**src/rtl/multicycle_control.sv**
```systemverilog
// multicycle_control: main control unit of the multicycle MIPS core.
// Moore FSM driving every datapath control input, ALU decoder for R-type
// instructions, and a retired-instruction counter.
// Optional feature macro: MC_INTERRUPT_EN adds a one-cycle IRQ entry state
// taken at the end of a legal instruction while irq is high.
module multicycle_control #(
  parameter int CNT_W = 32
) (
  input  logic             clk,
  input  logic             rst_n,
  input  logic [5:0]       op,
  input  logic [5:0]       funct,
  input  logic             irq,
  output logic             irqAck,
  output logic [1:0]       aluControl,
  output logic             aluSrcA,
  output logic [1:0]       aluSrcB,
  output logic [1:0]       PCSource,
  output logic             RegWrite,
  output logic             RegDst,
  output logic             MemtoReg,
  output logic             lorD,
  output logic             MemWrite,
  output logic             IRWrite,
  output logic             PCWrite,
  output logic             isBranch,
  output logic             isInterrupted,
  output logic             illegalOp,
  output logic [CNT_W-1:0] retired,
  output logic [3:0]       stateOut
);

  localparam logic [5:0] OP_RTYPE = 6'b000000;
  localparam logic [5:0] OP_LW    = 6'b100011;
  localparam logic [5:0] OP_SW    = 6'b101011;
  localparam logic [5:0] OP_BEQ   = 6'b000100;
  localparam logic [5:0] OP_ADDI  = 6'b001000;
  localparam logic [5:0] OP_J     = 6'b000010;

  localparam logic [5:0] FN_ADD = 6'b100000;
  localparam logic [5:0] FN_SUB = 6'b100010;
  localparam logic [5:0] FN_AND = 6'b100100;
  localparam logic [5:0] FN_OR  = 6'b100101;

  localparam logic [1:0] ALU_ADD = 2'b00;
  localparam logic [1:0] ALU_SUB = 2'b01;
  localparam logic [1:0] ALU_AND = 2'b10;
  localparam logic [1:0] ALU_OR  = 2'b11;

  typedef enum logic [3:0] {
    S_IDLE   = 4'd0,
    S_FETCH  = 4'd1,
    S_DECODE = 4'd2,
    S_MEMADR = 4'd3,
    S_MEMRD  = 4'd4,
    S_MEMWB  = 4'd5,
    S_MEMWR  = 4'd6,
    S_RTEXEC = 4'd7,
    S_ALUWB  = 4'd8,
    S_BRANCH = 4'd9,
    S_ADDIEX = 4'd10,
    S_ADDIWB = 4'd11,
    S_JUMP   = 4'd12
`ifdef MC_INTERRUPT_EN
    ,
    S_IRQ    = 4'd13
`endif
  } state_t;

  state_t           r_state;
  state_t           w_next;
  state_t           w_end_target;
  logic             r_is_sw;
  logic             w_end;
  logic             w_funct_legal;
  logic [CNT_W-1:0] r_retired;

  // Only the four supported R-type functions are legal
  assign w_funct_legal = (funct == FN_ADD) || (funct == FN_SUB) ||
                         (funct == FN_AND) || (funct == FN_OR);

`ifdef MC_INTERRUPT_EN
  // A pending interrupt diverts the end of a legal instruction into IRQ
  assign w_end_target = irq ? S_IRQ : S_FETCH;
`else
  logic w_unused_irq;
  assign w_unused_irq = irq;
  assign w_end_target = S_FETCH;
`endif

  assign retired  = r_retired;
  assign stateOut = r_state;

  // State register; reset mid-instruction aborts straight to IDLE
  always_ff @(posedge clk or negedge rst_n) begin
    if (!rst_n) begin
      r_state <= S_IDLE;
    end else begin
      r_state <= w_next;
    end
  end

  // Remember lw/sw choice in DECODE so op is not needed again in MEMADR
  always_ff @(posedge clk or negedge rst_n) begin
    if (!rst_n) begin
      r_is_sw <= 1'b0;
    end else if (r_state == S_DECODE) begin
      r_is_sw <= (op == OP_SW);
    end else begin
      r_is_sw <= r_is_sw;
    end
  end

  // Retired counter steps on the edge that completes a legal instruction
  always_ff @(posedge clk or negedge rst_n) begin
    if (!rst_n) begin
      r_retired <= {CNT_W{1'b0}};
    end else if (w_end) begin
      r_retired <= r_retired + {{(CNT_W-1){1'b0}}, 1'b1};
    end else begin
      r_retired <= r_retired;
    end
  end

  // Next-state logic and Moore control outputs (funct also used in RTEXEC)
  always_comb begin
    w_next        = r_state;
    w_end         = 1'b0;
    irqAck        = 1'b0;
    aluControl    = ALU_ADD;
    aluSrcA       = 1'b0;
    aluSrcB       = 2'b00;
    PCSource      = 2'b00;
    RegWrite      = 1'b0;
    RegDst        = 1'b0;
    MemtoReg      = 1'b0;
    lorD          = 1'b0;
    MemWrite      = 1'b0;
    IRWrite       = 1'b0;
    PCWrite       = 1'b0;
    isBranch      = 1'b0;
    isInterrupted = 1'b0;
    illegalOp     = 1'b0;
    case (r_state)
      S_IDLE: begin
        w_next = S_FETCH;
      end
      S_FETCH: begin
        IRWrite = 1'b1;
        PCWrite = 1'b1;
        aluSrcB = 2'b01;
        w_next  = S_DECODE;
      end
      S_DECODE: begin
        aluSrcB = 2'b11;
        case (op)
          OP_LW, OP_SW: w_next = S_MEMADR;
          OP_RTYPE: begin
            if (w_funct_legal) begin
              w_next = S_RTEXEC;
            end else begin
              illegalOp = 1'b1;
              w_next    = S_FETCH;
            end
          end
          OP_BEQ:  w_next = S_BRANCH;
          OP_ADDI: w_next = S_ADDIEX;
          OP_J:    w_next = S_JUMP;
          default: begin
            illegalOp = 1'b1;
            w_next    = S_FETCH;
          end
        endcase
      end
      S_MEMADR: begin
        aluSrcA = 1'b1;
        aluSrcB = 2'b10;
        w_next  = r_is_sw ? S_MEMWR : S_MEMRD;
      end
      S_MEMRD: begin
        lorD   = 1'b1;
        w_next = S_MEMWB;
      end
      S_MEMWB: begin
        MemtoReg = 1'b1;
        RegWrite = 1'b1;
        w_end    = 1'b1;
        w_next   = w_end_target;
      end
      S_MEMWR: begin
        lorD     = 1'b1;
        MemWrite = 1'b1;
        w_end    = 1'b1;
        w_next   = w_end_target;
      end
      S_RTEXEC: begin
        aluSrcA = 1'b1;
        case (funct)
          FN_SUB:  aluControl = ALU_SUB;
          FN_AND:  aluControl = ALU_AND;
          FN_OR:   aluControl = ALU_OR;
          default: aluControl = ALU_ADD;
        endcase
        w_next = S_ALUWB;
      end
      S_ALUWB: begin
        RegDst   = 1'b1;
        RegWrite = 1'b1;
        w_end    = 1'b1;
        w_next   = w_end_target;
      end
      S_BRANCH: begin
        aluSrcA    = 1'b1;
        aluControl = ALU_SUB;
        PCSource   = 2'b01;
        isBranch   = 1'b1;
        w_end      = 1'b1;
        w_next     = w_end_target;
      end
      S_ADDIEX: begin
        aluSrcA = 1'b1;
        aluSrcB = 2'b10;
        w_next  = S_ADDIWB;
      end
      S_ADDIWB: begin
        RegWrite = 1'b1;
        w_end    = 1'b1;
        w_next   = w_end_target;
      end
      S_JUMP: begin
        PCSource = 2'b10;
        PCWrite  = 1'b1;
        w_end    = 1'b1;
        w_next   = w_end_target;
      end
`ifdef MC_INTERRUPT_EN
      S_IRQ: begin
        isInterrupted = 1'b1;
        PCSource      = 2'b11;
        PCWrite       = 1'b1;
        irqAck        = 1'b1;
        w_next        = S_FETCH;
      end
`endif
      default: begin
        w_next = S_IDLE;
      end
    endcase
  end

endmodule
```
**config.mk**
```make
export PLATFORM = asap7
export DESIGN_NAME = multicycle_control
export DESIGN_NICKNAME = d
export VERILOG_FILES = /design/src/rtl/multicycle_control.sv
export SDC_FILE = /design/constraint.sdc
export NUM_CORES = 1
export LEC_CHECK = 0
export BUFFER_PORTS_ARGS = -buffer_cell BUFx4_ASAP7_75t_R
export CAP_MARGIN = 20
export CORE_MARGIN = 1.2
export CORE_UTILIZATION = 45
export CORNER = TC
export DETAILED_ROUTE_END_ITERATION = 8
export PLACE_DENSITY = 0.73
export SLEW_MARGIN = 0
export SYNTH_ARGS = -nofsm -noshare
export SYNTH_HDL_FRONTEND = slang
export SYNTH_SLANG_ARGS = --single-unit
```
**constraint.sdc**
```tcl
# times in ps, capacitances in fF
create_clock -name clk -period 290 [get_ports clk]
set_clock_uncertainty 5 [all_clocks]
set_input_delay 29 -clock clk [delete_from_list [all_inputs] [get_ports clk]]
set_output_delay 29 -clock clk [all_outputs]
set_load 1 [all_outputs]
```
### Yosys cells after proc, flatten, opt, wreduce, memory -nomap -nowiden

Index checks and enable logic that the tools add are counted.

* flip-flop bits (word level): 37
* input bits: 15
* output and inout port bits: 54
* word-level logic and storage cells: 60

* add/sub/neg operators: 1
* equality and inequality tests: 21
* multiplexer cells: 21
* reductions and logical operators: 14

Operators with widths (count)
* 6-bit equality test (second input constant): 6
* 32-bit by 1-bit adder with 32-bit output (second input constant): 1
* 4-bit case mux with 7 select lines: 1
* 4-bit equality test (second input constant): 5
* 4-bit case mux with 5 select lines: 1
* 4-bit by 3-bit equality test with 1-bit output (second input constant): 4
* 1-bit two-way mux: 12
* 2-bit case mux with 3 select lines: 2
* 4-bit by 2-bit equality test with 1-bit output (second input constant): 2
* 2-bit case mux with 2 select lines: 2
* 2-bit OR reduction: 4
* 7-bit OR reduction: 1
* 6-bit by 2-bit equality test with 1-bit output (second input constant): 1
* 6-bit by 3-bit equality test with 1-bit output (second input constant): 1
* 6-bit by 4-bit equality test with 1-bit output (second input constant): 1
* 6-bit zero test: 1
* 6-bit OR reduction: 1
* 5-bit OR reduction: 1
* 4-bit by 1-bit equality test with 1-bit output (second input constant): 1
* 4-bit zero test: 1
* 4-bit OR reduction: 1
* 1-bit logical OR: 3
* 3-bit two-way mux: 1
* 3-bit OR reduction: 1
* 2 further kinds: 2

### Depth between registers and ports, before layout

Gate-level depths: netlist (run 1).

* depth after elaboration: 7
* depth in mapped cells: 8
* mapped depth without buffers: 6

### Worst setup path before layout (run 1)

No wires, ideal clock.

* kind: flip-flop to flip-flop
* start: register r_retired[2], in the netlist retired[2]
* end: register r_retired[21], in the netlist retired[21]
* arrival: 280.0 ps
* required time: 259.7 ps
* path slack: -20.2 ps
* stages on the path, launching flop included: 7
* path buffers: 1
* clock period less this slack: 310.2 ps
* path through: DFFASRHQNx1 -> OR4x1 -> OR3x1 -> OR3x1 -> BUFx6f -> OR5x1 -> XNOR2x1

* longest elaborated chain between the ends: 1

RTL lines
* start: declaration: RTL line 76 `logic [CNT_W-1:0] r_retired;`
* start signal: assignment: RTL line 117 `r_retired <= {CNT_W{1'b0}};`
* start signal: assignment: RTL line 119 `r_retired <= r_retired + {{(CNT_W-1){1'b0}}, 1'b1};`
* start signal: assignment: RTL line 121 `r_retired <= r_retired;`
* 32-bit by 1-bit adder with 32-bit output: RTL line 119

Every way passes these cells.
A chain may end at the register's enable or synchronous reset.

### Worst setup path after layout (run 1)

* start: register r_retired[15], in the netlist retired[15]
* end: register r_retired[25], in the netlist retired[25]

The elaborated chain is that of the path after synthesis.

==> metrics, run 1 <==
total die area=120 µm²; crit path cell chain=OR3x1, OR2x2, OR3x1, OR4x1, OR3x1, XNOR2x2; maxcap violations=0; Slew HR=70.2%; wire per inst=1.56 µm; largest net degree at the start of global routing=23; vias per inst=5.87; CTS root buf=BUFx2; top-area cell type share of the netlist area=42.6%; Critical Path Fanout Max=3; Initial Util=46.4%; Crit Path Category=register to register; worst reg2reg setup slack=-9 ps; CP max stage cell=DFFASRHQNx1; Total Nets Final=409; crit share post-route=103%; vias in the first global route=2614; Synth Warn #=1; sequential cell area fraction in the yosys report=42.6%; first-pass GRT wire length=1180 µm; clk buf depth=2; worst path bufs/invs=0; Avg Inst Size Synth=0.139 µm²; multi-input logic area=16.3 µm²; clock-pin slew on the worst setup and hold paths=34 ps; die height=11.0 µm; Crit. End Element=register; crit-path max cell delay=66 ps; Area contributors post-synth=DFFASRHQNx1, XNOR2x2, OR4x1, INVx1, OR3x1; reg2reg start=retired[15]; Leakage=49.2 nW; Detailed Place HPWL=539 µm; CP dominant cell by count=OR3x1; unrepaired setup endpoints after global routing=true; CP delay by family, top=simple AND/OR/NAND/NOR gates; clk sinks=37; fraction of layout cells with a size suffix above 1=48.4%; failing checks=negative setup slack; pwr/cell area=11300 mW/mm²; ANT nets after route=0; IO buf count=65; core area=71.0 µm²; Tot Pwr=0.557 mW; Worst Hold Class=input pin to async pin; Finish-stage setup viols=18; Pins Over Slew Limit=0; ys flop type=DFFASRHQNx1; FF+latch count, synth=37; Async SR Flop Fraction=100%; worst hold slack=2.86 ps; later-pin clock latency in the skew report=53 ps; Residual DRC=0; Max Clk Rate=3.35 GHz; Synth area leader=DFFASRHQNx1; Ant. Diodes=0; routability cong.=0.530; via count=2683; Initial DRC Count=71; fin crit period=299 ps; htree depth=2; status=finished with violations; router iterations before antenna repair=4; synthesized area=32.9 µm²; area grow syn2layout=49.1%; Total GRT Usage=7.29%; row cnt=31; final count of hold timing violations=0; commonest non-fill, non-tap cell in the layout=BUFx4; post-synthesis instance total=237; Worst IR Drop VDD=3460 µV; Ports=69; storage element area=14.0 µm²; drt total wl=714 µm; most frequent cells in the layout=BUFx4, BUFx3, INVx1; Fill cells=387; Final WS setup=-8.59 ps; cells on worst reg2reg path=6; GR Overflow Total=0; Core Util, Final=69.2%; worst path required time=320 ps; reg-to-reg endpoint=retired[25]; CTS tree=built; Chip Width=11.0 µm; crit path DAT=328 ps; crit start category=register; count of different cell masters after synthesis=30; CTS Buf Count=5; Worst-Margin Slew=95.4 ps
[through the flow]
step,worst slack (ps),area (µm²),std cells,TNS [ps]
6_report,-8.59,49.1,457,-91.4
2_1_floorplan,-19.5,34.6,274,-253
3_5_place_dp,-11.8,45.1,424,-91.7
4_1_cts,-7.47,47.7,450,-60.5
5_1_grt,-16.1,49.1,457,-246
3_3_place_gp,-9.77,45.1,424,-71.8
[cells by family (layout without fill, tap and decap cells)]
kind of cell,Yosys count,count (layout),share of synthesized area [%]
buffers and inverters,56,177,9.12
XOR/XNOR,28,28,14.0
flip-flops,37,37,42.6
AO/OA/AOI/OAI,28,28,9.61
AND/OR/NAND/NOR,86,86,24.4
other,2,39,0.266
[tightest hold or removal path: cells and delay by family]
kind / cells / cell delay (ps)
buffers and inverters: 3 / 62
[worst max path at each step]
stage / cells past startpoint / end / start
floorplan: 6 / retired[24] / retired[2]
CTS: 6 / retired[26] / retired[3]
global route: 6 / retired[26] / retired[1]
finish: 6 / retired[25] / retired[15]
detailed placement: 7 / retired[24] / stateOut[0]
global placement: 6 / retired[29] / retired[0]
[flip-flops by register name (all words and copies together), names as in the netlist]
| name | count |
|---|---|
| r_is_sw | 1 |
| retired | 32 |
| stateOut | 4 |
[cells in the mapped netlist, drive strengths merged (3+ instances only)]
| library cell | count |
|---|---|
| OR4 | 20 |
| OAI21 | 5 |
| AO21 | 6 |
| AOI21 | 3 |
| OR5 | 5 |
| AND3 | 10 |
| DFFASRHQN | 37 |
| XNOR2 | 28 |
| OA211 | 4 |
| OR3 | 19 |
| OR2 | 6 |
| OA21 | 3 |
| BUF | 12 |
| NAND2 | 3 |
| INV | 44 |
| NOR2 | 8 |
| AND2 | 13 |
[where the power goes]
group / total, mW / switching, mW / internal (mW)
combinational: 0.345 / 0.140 / 0.204
sequential: 0.129 / 0.0106 / 0.118
clock: 0.0829 / 0.0491 / 0.0338
total: 0.557 / 0.200 / 0.356
[metal layers]
metal	up-vias	routed length (µm)	global-route usage (%)	share of wire (%)
M2	1444	251	15.0	35
M1	1047	-	-	-
M6	0	0	0	0
M4	31	85	3.64	12
M7	-	0	0	0
M5	0	19	2.09	2.7
M3	161	357	14.9	50
[repair_timing]
item,CTS,global route
hold buffers,3,1
resized for setup,11,23
setup endpoints to repair,26,29
setup buffers,14,6
cloned,1,0
pin swaps,21,16
hold endpoints to repair,37,1
[final cells by class]
cell class                      count  share of cell area [%]
Inverter                           44                    4.13
Tap cell                           62                    3.68
Sequential cell                    37                    28.6
Clock buffer                        7                    1.25
Timing Repair Buffer              125                    25.7
Tie cell                           39                    3.47
Clock inverter                      1                   0.148
Multi-Input combinational cell    142                    33.1
Note: power is estimated with default switching activity, not from simulation.
==> inputs of run 2 (changes only) <==
==> constraint.sdc (replaced) <==
# times in ps, capacitances in fF
create_clock -name clk -period 290 [get_ports clk]
set_clock_uncertainty 5 [all_clocks]
set_input_delay 14.5 -clock clk [delete_from_list [all_inputs] [get_ports clk]]
set_output_delay 14.5 -clock clk [all_outputs]
set_load 1 [all_outputs]
==> run 2 against run 1 <==
  * The run still ends with negative setup slack unresolved
  * Critical endpoint is now retired[30]
  * Largest power group unchanged
  * Global-route usage fell by 0.19 points
  * Critical path depth unchanged
  * Wire length decreased by 4.6%
  * Highest routed layer unchanged
  * Non-clock buffer count shrank 11
  * First-iteration DRC count decreased by 41%
==> metrics, run 2 (same netlist as run 1, synthesis figures left out) <==
status=finished with violations; failing checks=negative setup slack; Pint=0.343 mW; largest net degree at the start of global routing=38; crit path DAT=329 ps; Total GRT Usage=7.10%; Initial DRC Count=42; CTS tree=built; Worst-Margin Slew=162 ps; Ant. Diodes=0; Net Sw Frac=35.0%; pwr/cell area=11100 mW/mm²; Flop pwr share=24.7%; total die area=120 µm²; first-pass GRT wire length=1150 µm; htree depth=2; routability cong.=0.528; Post-Route Setup TNS=-45.2 ps; crit share post-route=102%; ANT nets after route=0; drt total wl=681 µm; Crit. End Element=register; Psw=0.185 mW; Max Clk Rate=3.37 GHz; Worst Hold Class=input pin to register; CTS Buf Count=5; worst reg2reg setup slack=-7 ps; maxcap violations=0; Final WS setup=-6.81 ps; CTS root buf=BUFx2; row cnt=31; most frequent cells in the layout=BUFx4, BUFx3, INVx1; core area=71.0 µm²; clk sinks=37; worst path required time=322 ps; clock-pin slew on the worst setup and hold paths=33 ps; Crit Path Category=register to register; Fill cells=399; Detailed Place HPWL=535 µm; Slew HR=49.4%; Pins Over Slew Limit=0; Largest register FFs=32; Ports=69; crit start category=register; Initial Util=46.4%; Residual DRC=0; fraction of layout cells with a size suffix above 1=45.6%; clk buf depth=2; via count=2610; fin crit period=297 ps; wire per inst=1.53 µm; commonest non-fill, non-tap cell in the layout=BUFx4; later-pin clock latency in the skew report=52 ps; GR Overflow Total=0; die height=11.0 µm; final count of hold timing violations=0; Total Nets Final=398; Finish-stage setup viols=10; area grow syn2layout=43.9%; Comb pwr share=56.5%; vias per inst=5.85; router iterations before antenna repair=4; Critical Path Fanout Max=19; Clk pwr share=18.8%; Chip Width=11.0 µm; vias in the first global route=2524; unrepaired setup endpoints after global routing=true; Tot Pwr=0.527 mW; Leakage=46.0 nW; IO buf count=65; Worst IR Drop VDD=3410 µV
## run 2: what timing repair did
item / in CTS / in global routing
hold buffers: 4 / 0
pin swaps: 10 / 9
gates resized for setup: 3 / 3
setup buffers: 3 / 6
endpoints found under the setup margin: 16 / 27
hold endpoints to repair: 38 / 0
## run 2: per-stage QoR
stage	std cells	utilization [%]	setup WS, ps	hold WS (ps)	instance area, µm²
after detailed placement	425	63.7	-9.58	30.9	45.2
after floorplan	274	-	-19.5	-11.7	34.6
after global placement	425	63.7	-7.08	30.5	45.2
final	446	66.8	-6.81	11.8	47.4
after global routing	446	66.8	-15.3	10.2	47.4
after CTS	440	65.9	-11.4	10.4	46.8
## run 2: power by group through the flow
stage	Combinational (mW)	Sequential, mW	Clock [mW]
2_1_floorplan	0.153	0.137	0
3_3_place_gp	0.277	0.134	0
3_5_place_dp	0.278	0.134	0
4_1_cts	0.285	0.131	0.0994
5_1_grt	0.313	0.131	0.103
6_report	0.298	0.130	0.0990
## run 2: final timing paths
kind,depth (start not counted),start,end
setup / recovery,6,retired[1],retired[30]
hold / removal,4,op[4],stateOut[1]
setup reg to reg,6,retired[1],retired[30]
hold reg to reg,2,retired[31],retired[31]
max in group asynchronous,3,rst_n,retired[3]
min in group asynchronous,3,rst_n,retired[31]
## run 2: layout make-up
class                   count  area, µm²  share of cell area [%]
multi-input cells         142       16.0                    33.8
flip-flops and latches     37       14.0                    29.6
repair buffers            114       11.0                    23.3
inverters                  44       1.97                    4.15
well taps                  62       1.81                    3.82
tie cells                  39       1.71                    3.60
clock buffers               8      0.846                    1.78
## run 2: metal layers
| layer | global-route usage [%] | vias up | routed length, µm |
|---|---|---|---|
| M7 | 0 | - | 0 |
| M6 | 0 | 0 | 0 |
| M5 | 1.75 | 0 | 18 |
| M4 | 3.90 | 29 | 84 |
| M3 | 14.2 | 155 | 331 |
| M2 | 14.8 | 1401 | 246 |
| M1 | - | 1025 | - |
## run 2: worst max-delay path, stage by stage, from the launching register on
cell and delay, ps:
DFFASRHQNx1 66, OR4x1 45, OR3x1 34, OR3x1 33, BUFx6f 26, OR4x1 41, XNOR2x2 30
